File: config.mk
export PLATFORM = ihp-sg13g2
export DESIGN_NAME = run_controller
export DESIGN_NICKNAME = d
export VERILOG_FILES = /design/src/rtl/emu_ctrl_pkg.sv /design/src/rtl/sat_counter.sv /design/src/rtl/run_controller.sv
export SDC_FILE = /design/constraint.sdc
export NUM_CORES = 1
export LEC_CHECK = 0
export ABC_AREA = 1
export CAP_MARGIN = 20
export CELL_PAD_IN_SITES_DETAIL_PLACEMENT = 0
export CELL_PAD_IN_SITES_GLOBAL_PLACEMENT = 1
export CORE_UTILIZATION = 46
export DETAILED_ROUTE_END_ITERATION = 10
export DONT_BUFFER_PORTS = 1
export PLACE_DENSITY_LB_ADDON = 0.12
export SETUP_SLACK_MARGIN = 0.4
export SLEW_MARGIN = 40
export SYNTH_ARGS = -nofsm -noshare
export SYNTH_HDL_FRONTEND = slang
export SYNTH_SLANG_ARGS = --single-unit
export TNS_END_PERCENT = 20
File: constraint.sdc
create_clock -name clk -period 1.83 [get_ports clk]
set_clock_uncertainty 0.2 [all_clocks]
set_input_delay 0.183 -clock clk [delete_from_list [all_inputs] [get_ports clk]]
set_output_delay 0.183 -clock clk [all_outputs]
set_load 0.05 [all_outputs]
File: src/rtl/emu_ctrl_pkg.sv
// Shared types and constants for the program run controller.
package emu_ctrl_pkg;

  typedef enum logic [1:0] {
    IDLE,
    LAUNCH,
    RUN,
    DONE
  } run_state_t;

  localparam logic [8:0] HALT_INSTR_DEFAULT = 9'h1FF;

  // One extra address bit lets the PC point one past the end of the ROM.
  function automatic int addr_width(input int rom_size);
    return $clog2(rom_size) + 1;
  endfunction

endpackage

File: src/rtl/sat_counter.sv
// Clearable up-counter that never wraps; hit flags that the next increment lands on limit.
module sat_counter #(
  parameter int W = 16
) (
  input  logic         clk,
  input  logic         reset,
  input  logic         clear,
  input  logic         en,
  input  logic [W-1:0] limit,
  output logic [W-1:0] count,
  output logic         hit
);

  logic [W-1:0] count_inc;

  assign count_inc = count + W'(1);
  assign hit       = en && (count_inc == limit);

  always_ff @(posedge clk) begin
    if (reset) begin
      count <= '0;
    end else if (clear) begin
      count <= '0;
    end else if (en && (count != '1)) begin
      count <= count_inc;
    end
  end

endmodule

File: src/rtl/run_controller.sv
// Launches a program on the fetch unit, runs it until halt or budget timeout,
// then holds done until acknowledged.
module run_controller
  import emu_ctrl_pkg::*;
#(
  parameter int                  ROM_SIZE   = 512,
  parameter int                  INSTR_W    = 9,
  parameter int                  CNT_W      = 16,
  localparam int                 ADDR_W     = addr_width(ROM_SIZE),
  parameter logic [CNT_W-1:0]    MAX_CYCLES = CNT_W'(16'hFFFF),
  parameter logic [INSTR_W-1:0]  HALT_INSTR = INSTR_W'(HALT_INSTR_DEFAULT),
  parameter logic [ADDR_W-1:0]   PROG0_ADDR = '0,
  parameter logic [ADDR_W-1:0]   PROG1_ADDR = '0,
  parameter logic [ADDR_W-1:0]   PROG2_ADDR = '0,
  parameter logic [ADDR_W-1:0]   PROG3_ADDR = '0
) (
  input  logic               clk,
  input  logic               reset,
  input  logic               run_req,
  input  logic [1:0]         prog_sel,
  input  logic               abort,
  input  logic               done_ack,
  input  logic [INSTR_W-1:0] instr_in,
  output logic               start,
  output logic [ADDR_W-1:0]  start_addr,
  output logic               run_en,
  output logic               busy,
  output logic               done,
  output logic               timeout,
  output logic [CNT_W-1:0]   cycle_count
);

  run_state_t        state_reg;
  logic [ADDR_W-1:0] entry_addr;
  logic              is_halt;
  logic              cnt_clear;
  logic              cnt_en;
  logic              cnt_hit;

  always_comb begin
    entry_addr = PROG0_ADDR;
    case (prog_sel)
      2'd0: entry_addr = PROG0_ADDR;
      2'd1: entry_addr = PROG1_ADDR;
      2'd2: entry_addr = PROG2_ADDR;
      2'd3: entry_addr = PROG3_ADDR;
      default: entry_addr = PROG0_ADDR;
    endcase
  end

  assign is_halt   = (instr_in == HALT_INSTR);
  assign cnt_clear = (state_reg == IDLE) && run_req;
  // Abort and halt both outrank counting, so the halting instruction is never counted.
  assign cnt_en    = (state_reg == RUN) && !abort && !is_halt;

  sat_counter #(
    .W(CNT_W)
  ) u_cycle_counter (
    .clk  (clk),
    .reset(reset),
    .clear(cnt_clear),
    .en   (cnt_en),
    .limit(MAX_CYCLES),
    .count(cycle_count),
    .hit  (cnt_hit)
  );

  always_ff @(posedge clk) begin
    if (reset) begin
      state_reg  <= IDLE;
      start      <= 1'b0;
      start_addr <= '0;
      run_en     <= 1'b0;
      busy       <= 1'b0;
      done       <= 1'b0;
      timeout    <= 1'b0;
    end else begin
      case (state_reg)
        IDLE: begin
          if (run_req) begin
            state_reg  <= LAUNCH;
            start      <= 1'b1;
            busy       <= 1'b1;
            start_addr <= entry_addr;
            timeout    <= 1'b0;
          end
        end
        LAUNCH: begin
          start <= 1'b0;
          if (abort) begin
            state_reg <= IDLE;
            busy      <= 1'b0;
          end else begin
            state_reg <= RUN;
            run_en    <= 1'b1;
          end
        end
        RUN: begin
          if (abort) begin
            state_reg <= IDLE;
            run_en    <= 1'b0;
            busy      <= 1'b0;
          end else if (is_halt || cnt_hit) begin
            state_reg <= DONE;
            run_en    <= 1'b0;
            busy      <= 1'b0;
            done      <= 1'b1;
            timeout   <= !is_halt;
          end
        end
        DONE: begin
          if (done_ack || abort) begin
            state_reg <= IDLE;
            done      <= 1'b0;
          end
        end
        default: begin
          state_reg <= IDLE;
          start     <= 1'b0;
          run_en    <= 1'b0;
          busy      <= 1'b0;
          done      <= 1'b0;
        end
      endcase
    end
  end

endmodule
==> flow_summary.toml, run 1 <==
[routing]
wl_per_cell_um = 20.2
first_pass_iters = 4
routed_wl_mm = 5.56
dr_wl_metal4_um = 241
drc = 0
drtIter0Drc = 109
vias_per_cell = 5.27
ant_nets = 0
dr_wl_metal3_mm = 2.26
vias = 1450
routedLengthmetal2_mm = 3.06

[power]
vdd_drop_max_mv = 2.33
power_density_nw_per_um2 = 341
p_leak_nw = 129

[cells_and_area]
largest_reg_flops = 16
nNetsFinal = 290
diodes = 0
drive_above_1_share_pct = 14.2
final_core_util_pct = 63.4
area_growth_pct = 32.4
fillers = 304
stdcell_count = 275
final_area_um2 = 3340

[synth]
synth.area.top_cells = "dfrbpq_1 45%, nand2_1 6.6%, a21oi_1 6.1%"
synth_cells = 186
synth_area_um2 = 2520
yosysSeqAreaShare_pct = 44.6
ys_warn_count = 1
synthTopCellsByCount = "23 x dfrbpq_1, 23 x nand2_1, 22 x inv_1"
syn_avg_cell_area_um2 = 13.6
ys_types = 22
yosys.area.top_type = "dfrbpq_1"
ys.flop_type = "dfrbpq_1"
synth_top_cell_area_share_pct = 44.6
ys_ff_latch = 23

[floorplan]
core_um2 = 5270
dieArea_um2 = 11900
rows = 19
ios = 47
start_util_pct = 47.9
fp.dieH_um = 109
taps = 0
die_w_um = 109

[setup_path]
cp_common_cell = "buf_1"
start_kind = "flop"
cpPeakStageDelay_ns = 0.19
crit_chain = "nand2_2 > nor2_2 > nand3_1 > nor3_2 > nand3_1 > nor3_2 > buf_1 > buf_1 > buf_1 > buf_1 > buf_1 > buf_1 > a21oi_1 > nor3_1"
path_max_fanout = 3
crit_required_ns = 1.69
arrival_ns = 1.73
cp_slowest_cell = "dfrbpq_2"
critPathKind = "flop to flop"
path_buf_inv = 6
critical-path-top-delay-family = "simple AND/OR/NAND/NOR gates"
critPathCaptureType = "flop"

[run]
maxCapViolCount = 0

[place]
dp_hpwl_mm = 4.12
dp.cells = 231
io_buffers = 0
place_area_um2 = 2860
place_congestion = 0.587

[timing]
slew_viol_final = 0
layout_worst_path_cycle_share_pct = 102
drv_fanout = 0
rsz0062_at_grt = "true"
finalHoldViolCount = 0
final.min_clock_period_ns = 1.87
setup_viol = 5
slew_headroom_pct = 88.4
fin_ws_ns = -0.0373
worstMarginPinSlew_ns = 0.292
hold_slack_ns = 0.0437
max_freq_ghz = 0.536

[run_status]
status = "finished, violations left"
failed_checks = "setup timing"

[global_routing]
grt_max_degree = 9
antenna_found_initial = 0
grt_pass1_vias = 1380
gr-max-usage-layer = "Metal2"
gr-usage-metal2_pct = 18.1
use_metal4_pct = 0
grt_pass1_wl_mm = 8.71
grt_use_total_pct = 6.54
grt_overflow = 0
gr-usage-metal3_pct = 9.27

[cts]
numCtsBuffers = 5
cts_tree = "built"
clock-sinks = 23
clk_path_buf_depth = 2
cts_max_level = 2
clock_latency_ns = 0.19
cts.reportedPaths.clkPinSlew_ns = 0.05
root_buffer = "buf_4"

[hold_path]
min-delay-path-class = "input port to flop"
## logic make-up after synthesis
group / count (synthesis) / share of synthesized area, %
buffers and inverters: 35 / 8.63
and+or+nand+nor: 98 / 35.0
other: 2 / 0.575
AOI/OAI and AO/OA: 25 / 9.42
DFF: 23 / 44.6
xor gates and xnor gates: 3 / 1.73
## power by group
| part | internal [mW] | switching (mW) |
|---|---|---|
| Sequential | 0.715 | 0.0325 |
| Combinational | 0.0543 | 0.111 |
| Clock | 0.115 | 0.113 |
| Total | 0.884 | 0.256 |
## timing repair
item                                    4_1_cts  5_1_grt
setup buffers                                23        9
hold buffers                                  4        0
endpoints found under the hold margin         7        0
endpoints found under the setup margin       22       22
gates resized for setup                       9        4
pin swaps                                    10        8
## metal layers
metal   part of all wire, %  vias up
Metal1                    -      769
Metal2                   55      633
Metal3                   41       48
Metal4                  4.3        0
Metal5                    0        -
## cell type report
type | count | area, µm² | share of cell area, %
clock buffers | 7 | 87.1 | 2.61
tie cells | 33 | 240 | 7.17
repair buffers | 63 | 553 | 16.6
multi-input cells | 126 | 1200 | 35.8
flip-flops and latches | 23 | 1140 | 34.1
inverters | 22 | 122 | 3.64
clock inverters | 1 | 5.44 | 0.163
## per-stage QoR
step | TNS (ns) | power (mW) | setup slack [ns]
after floorplan | 0 | 0.869 | 0.150
final | -0.0984 | 1.14 | -0.0373
after global placement | 0 | 0.896 | 0.0216
after global routing | -2.55 | 1.18 | -0.166
after CTS | 0 | 1.14 | 0.0582
after detailed placement | -0.0342 | 0.898 | -0.0181
## layout by cell type (no fill, tap or decap), drive strengths merged
cell,instances
buf,66
nand2,29
tiehi,23
inv,23
nor2,23
dfrbpq,23
nor3,20
a21oi,17
nand3,12
tielo,10
nand4,5
o21ai,5
nor2b,4
dlygate4sd3,4
xnor2,3
and2,3
a21o,3
nand3b,1
and3,1
## path summary, 6_finish.rpt
path / start / endpoint / slack [ns] / cells past startpoint
worst min register to register: u_cycle_counter.count[5]$_SDFFE_PP0P_ / u_cycle_counter.count[5]$_SDFFE_PP0P_ / 0.15 / 2
worst max register to register: u_cycle_counter.count[0]$_SDFFE_PP0P_ / u_cycle_counter.count[13]$_SDFFE_PP0P_ / -0.04 / 14
worst max-delay path: u_cycle_counter.count[0]$_SDFFE_PP0P_ / u_cycle_counter.count[13]$_SDFFE_PP0P_ / -0.04 / 14
worst min-delay path: abort / state_reg[0]$_SDFFE_PP0P_ / 0.04 / 3
## worst reg2reg max path, stage delays in order (launching register included)
cell      delay [ns]
dfrbpq_2        0.19
nand2_2         0.09
nor2_2          0.08
nand3_1         0.14
nor3_2          0.14
nand3_1         0.15
nor3_2          0.14
buf_1           0.10
buf_1           0.08
buf_1           0.07
buf_1           0.07
buf_1           0.06
buf_1           0.07
a21oi_1         0.06
nor3_1          0.09
Power figures use the tool's default switching activity.
==> inputs of run 2 (changes only) <==
==> constraint.sdc (replaced) <==
create_clock -name clk -period 1.83 [get_ports clk]
set_clock_uncertainty 0.2 [all_clocks]
set_input_delay 0.0915 -clock clk [delete_from_list [all_inputs] [get_ports clk]]
set_output_delay 0.0915 -clock clk [all_outputs]
set_load 0.05 [all_outputs]
==> run 2 against run 1 <==
  * Critical path depth grew 2
  * Largest cell class unchanged
  * First-iteration DRC count shrank 37%
  * Sequential share of layout area shrank 0.58 points
  * The run now ends clean
==> flow_summary.toml, run 2 (same netlist as run 1, synthesis figures left out) <==
[cells_and_area]
diodes = 0
final_cell_mix = "55 x buf_1, 23 x tiehi, 22 x inv_1, 20 x nand2_1"
stdcell_count = 277
final_core_util_pct = 64.5
drive_above_1_share_pct = 17.3
area_growth_pct = 34.7
final_common_cell = "buf_1"
largest_reg_flops = 16
nNetsFinal = 292
final_area_um2 = 3400

[global_routing]
use_metal4_pct = 0.161
grt_overflow = 0
antenna_found_initial = 0
gr-usage-metal2_pct = 18.0
gr-usage-metal3_pct = 9.36
grt_pass1_wl_mm = 8.70
gr-max-usage-layer = "Metal2"
grt_pass1_vias = 1407
grt_use_total_pct = 6.57
grt_max_degree = 9

[setup_path]
reg2regPathDepth = 16
path_max_fanout = 3
cp_common_cell = "buf_1"
crit_required_ns = 1.71
cp.depth = 16
r2r-start = "u_cycle_counter.count[3]$_SDFFE_PP0P_"
start_kind = "flop"
critPathCaptureType = "flop"
critPathKind = "flop to flop"
worstSetupStartpoint = "u_cycle_counter.count[3]$_SDFFE_PP0P_"
cpPeakStageDelay_ns = 0.19
arrival_ns = 1.68
cp_slowest_cell = "dfrbpq_2"
crit_chain = "nand2_2 > nor3_2 > nand4_1 > buf_2 > buf_1 > buf_1 > buf_1 > buf_1 > buf_1 > buf_1 > buf_1 > buf_1 > buf_1 > nor3_2 > and2_1 > nor3_2"
path_buf_inv = 10
critical-path-top-delay-family = "buffers and inverters"

[cts]
cts_max_level = 2
cts.reportedPaths.clkPinSlew_ns = 0.05
clock_latency_ns = 0.20
cts_tree = "built"
root_buffer = "buf_4"
clock-sinks = 23
clk_path_buf_depth = 2
numCtsBuffers = 5

[timing]
slew_headroom_pct = 88.5
drv_fanout = 0
setup-tns-final_ns = 0
final.min_clock_period_ns = 1.80
max_freq_ghz = 0.556
rsz0062_at_grt = "true"
worstMarginPinSlew_ns = 0.288
setup_viol = 0
fin_ws_ns = 0.0322
layout_worst_path_cycle_share_pct = 98.2
finalHoldViolCount = 0
slew_viol_final = 0
hold_slack_ns = 0.0815

[routing]
vias_per_cell = 5.34
vias = 1479
first_pass_iters = 4
routedLengthmetal2_mm = 2.99
dr_wl_metal3_mm = 2.24
ant_nets = 0
wl_per_cell_um = 20.4
drtIter0Drc = 69
drc = 0
routed_wl_mm = 5.64
dr_wl_metal4_um = 415

[floorplan]
dieArea_um2 = 11900
fp.dieH_um = 109
core_um2 = 5270
ios = 47
die_w_um = 109
rows = 19
taps = 0
start_util_pct = 47.9

[power]
vdd_drop_max_mv = 3.27
power_density_nw_per_um2 = 339
total_power_mw = 1.15
p_leak_nw = 129

[run]
maxCapViolCount = 0

[place]
post-place-ws_ns = -0.0251
place_area_um2 = 2860
dp_hpwl_mm = 4.10
place_congestion = 0.588
io_buffers = 0
dp.cells = 231

[hold_path]
min-delay-path-class = "input port to flop"
worstHoldPathCells = 6
min-delay-start = "instr_in[7]"

[run_status]
status = "complete, no violations"
==> run 2: cell types whose count changed in the layout (fill, tap and decap cells not counted), sizes merged <==
cell	change
buf	+2
==> run 2: tightest hold or removal path, cell delays in order <==
cell,delay [ns]
nand2_1,0.02
nor2_1,0.04
a21oi_2,0.09
nand2_2,0.07
nand3_1,0.06
a21oi_1,0.06
==> run 2: what timing repair did <==
item	CTS	global route
gates resized for setup	11	10
setup buffers	29	5
pin swaps	8	14
hold endpoints to repair	11	0
endpoints found under the setup margin	22	22
hold buffers	4	0
==> run 2: layer usage <==
layer / vias up / share of wire (%)
Metal5: - / 0
Metal4: 0 / 7.4
Metal3: 75 / 40
Metal2: 631 / 53
Metal1: 773 / -
==> run 2: area by class of cell <==
cell class	count	area (µm²)
clock inverter	1	5.44
fill	294	1870
timing repair buffer	65	586
clock buffer	7	87.1
multi-input combinational	126	1220
tie	33	240
sequential	23	1140
inverter	22	122
==> run 2: worst paths after layout <==
kind                                                 to  slack, ns
setup / recovery  u_cycle_counter.count[9]$_SDFFE_PP0P_       0.03
hold / removal                state_reg[0]$_SDFFE_PP0P_       0.08
setup reg to reg  u_cycle_counter.count[9]$_SDFFE_PP0P_       0.03
hold reg to reg   u_cycle_counter.count[5]$_SDFFE_PP0P_       0.16
==> run 2: where the power goes <==
part           switching [mW]  total (mW)  internal, mW
logic                   0.113       0.173        0.0592
registers              0.0330       0.748         0.714
clock network           0.117       0.232         0.115
total                   0.264        1.15         0.888
==> inputs of run 3 (changes only) <==
--- a/config.mk
+++ b/config.mk
@@ -13,7 +13,6 @@
 export DETAILED_ROUTE_END_ITERATION = 10
 export DONT_BUFFER_PORTS = 1
 export PLACE_DENSITY_LB_ADDON = 0.12
-export SETUP_SLACK_MARGIN = 0.4
 export SLEW_MARGIN = 40
 export SYNTH_ARGS = -nofsm -noshare
 export SYNTH_HDL_FRONTEND = slang
==> run 3 against run 2 <==
  * The run now ends with setup timing unresolved
  * First-iteration DRC count fell by 13%
  * Cell area fell by 7.0%
  * Hold slack worse by 0.027 ns
  * Non-clock buffer count decreased by 18
  * Via count is 8.5% lower
  * Core utilization down 4.5 points
  * Cell count is 7.2% lower
  * Critical endpoint is now timeout$_SDFFE_PP0P_
  * Largest power group unchanged
==> flow_summary.toml, run 3 (same netlist as run 1, synthesis figures left out) <==
[run_status]
status = "finished, violations left"
failed_checks = "setup timing"

[routing]
drc = 0
vias = 1354
first_pass_iters = 4
ant_nets = 0
routed_wl_mm = 5.17
vias_per_cell = 5.27
wl_per_cell_um = 20.1
drtIter0Drc = 60

[global_routing]
grt_max_degree = 9
grt_overflow = 0
grt_use_total_pct = 6.07
grt_pass1_vias = 1289
antenna_found_initial = 0
grt_pass1_wl_mm = 8.04

[cts]
numCtsBuffers = 5
cts.reportedPaths.clkPinSlew_ns = 0.05
root_buffer = "buf_4"
clk_path_buf_depth = 2
clock_latency_ns = 0.20
cts_max_level = 2
clock-sinks = 23
cts_tree = "built"

[power]
vdd_drop_max_mv = 2.06
p_clk_share_pct = 19.2
p_comb_share_pct = 14.5
power_density_nw_per_um2 = 355
p_seq_share_pct = 66.2
intPower_mw = 0.867
p_leak_nw = 141
switchingPower_mw = 0.257
switching_share_pct = 22.8

[hold_path]
min-delay-path-class = "input port to flop"

[setup_path]
cp_slowest_cell = "dfrbpq_2"
critPathCaptureType = "flop"
path_buf_inv = 0
cpPeakStageDelay_ns = 0.20
arrival_ns = 1.71
critical-path-top-delay-family = "simple AND/OR/NAND/NOR gates"
start_kind = "flop"
crit_chain = "nand2_2 > nor2_2 > nand4_1 > nor3_2 > nand3_1 > nand2_1 > nand2_2 > nor2_2 > nand3_1 > nand2_2 > nand3_1 > nand2_1 > a21oi_1"
path_max_fanout = 4
crit_required_ns = 1.70
critPathKind = "flop to flop"

[floorplan]
start_util_pct = 47.9
rows = 19
fp.dieH_um = 109
taps = 0
dieArea_um2 = 11900
core_um2 = 5270
ios = 47
die_w_um = 109

[run]
maxCapViolCount = 0

[timing]
final.min_clock_period_ns = 1.84
finalHoldViolCount = 0
fin_ws_ns = -0.00793
worstMarginPinSlew_ns = 0.321
layout_worst_path_cycle_share_pct = 100
max_freq_ghz = 0.544
slew_viol_final = 0
drv_fanout = 0
rsz0062_at_grt = "true"
slew_headroom_pct = 87.2
hold_slack_ns = 0.0548
setup_viol = 2

[cells_and_area]
final_common_cell = "buf_1"
nNetsFinal = 274
diodes = 0
drive_above_1_share_pct = 11.7
final_core_util_pct = 60.0
largest_reg_flops = 16
area_growth_pct = 25.3
final_cell_mix = "38 x buf_1, 23 x inv_1, 23 x nand2_1, 23 x tiehi, 20 x dfrbpq_1"

[place]
place_congestion = 0.545
post-place-ws_ns = 0.0317
dp_hpwl_mm = 4.02
io_buffers = 0
## run 3: cell count changes in the layout (fill, tap and decap cells not counted), moves of 4 or more
cell / change
buf_1: -17
buf_8: -4
dfrbpq_1: +4
dfrbpq_2: -4
nor2_1: +4
nor2_2: -4
## run 3: through the flow
stage | instances | power [mW] | TNS, ns | cell area, µm²
2_1_floorplan | 217 | 0.868 | 0 | 2750
3_3_place_gp | 230 | 0.894 | 0 | 2840
3_5_place_dp | 230 | 0.898 | 0 | 2840
4_1_cts | 242 | 1.12 | 0 | 3020
5_1_grt | 257 | 1.17 | -1.62 | 3160
6_report | 257 | 1.12 | -0.0122 | 3160
## run 3: path summary, 6_finish.rpt
check | from | end | slack (ns) | cells after the start
worst max-delay path | u_cycle_counter.count[0]$_SDFFE_PP0P_ | timeout$_SDFFE_PP0P_ | -0.008 | 13
worst min-delay path | instr_in[4] | state_reg[0]$_SDFFE_PP0P_ | 0.05 | 6
worst max register to register | u_cycle_counter.count[0]$_SDFFE_PP0P_ | timeout$_SDFFE_PP0P_ | -0.008 | 13
worst min register to register | u_cycle_counter.count[6]$_SDFFE_PP0P_ | u_cycle_counter.count[6]$_SDFFE_PP0P_ | 0.16 | 2
## run 3: repair_timing
item,in CTS,in global routing
endpoints found under the setup margin,0,20
hold endpoints to repair,10,0
resized for setup,0,10
setup buffers,0,15
hold buffers,6,0
## run 3: layout make-up
cell class              count  area (µm²)
clock buffers               5        72.6
clock inverters             1        5.44
fillers                   302        2110
inverters                  22         120
multi-input cells         126        1190
flip-flops and latches     23        1130
tie cells                  33         240
repair buffers             47         401
## run 3: worst register-to-register path, stage delays in order, from the launching register on
cell	delay [ns]
dfrbpq_2	0.20
nand2_2	0.09
nor2_2	0.11
nand4_1	0.19
nor3_2	0.19
nand3_1	0.10
nand2_1	0.07
nand2_2	0.06
nor2_2	0.07
nand3_1	0.15
nand2_2	0.07
nand3_1	0.10
nand2_1	0.05
a21oi_1	0.06
## run 3: per-layer routing
metal   part of all wire [%]  up-vias  routed length (µm)  GRT usage (%)
Metal1                     -      729                   -              -
Metal2                    52      583                2700           15.8
Metal3                    44       42                2290           9.36
Metal4                   3.5        0                 183              0
Metal5                     0        -                   0              0
## run 3: power by group through the flow
stage	Sequential [mW]	Clock [mW]	Combinational, mW
CTS	0.743	0.224	0.156
floorplan	0.767	0	0.101
detailed placement	0.753	0	0.145
global placement	0.752	0	0.142
global route	0.746	0.243	0.181
finish	0.744	0.216	0.163
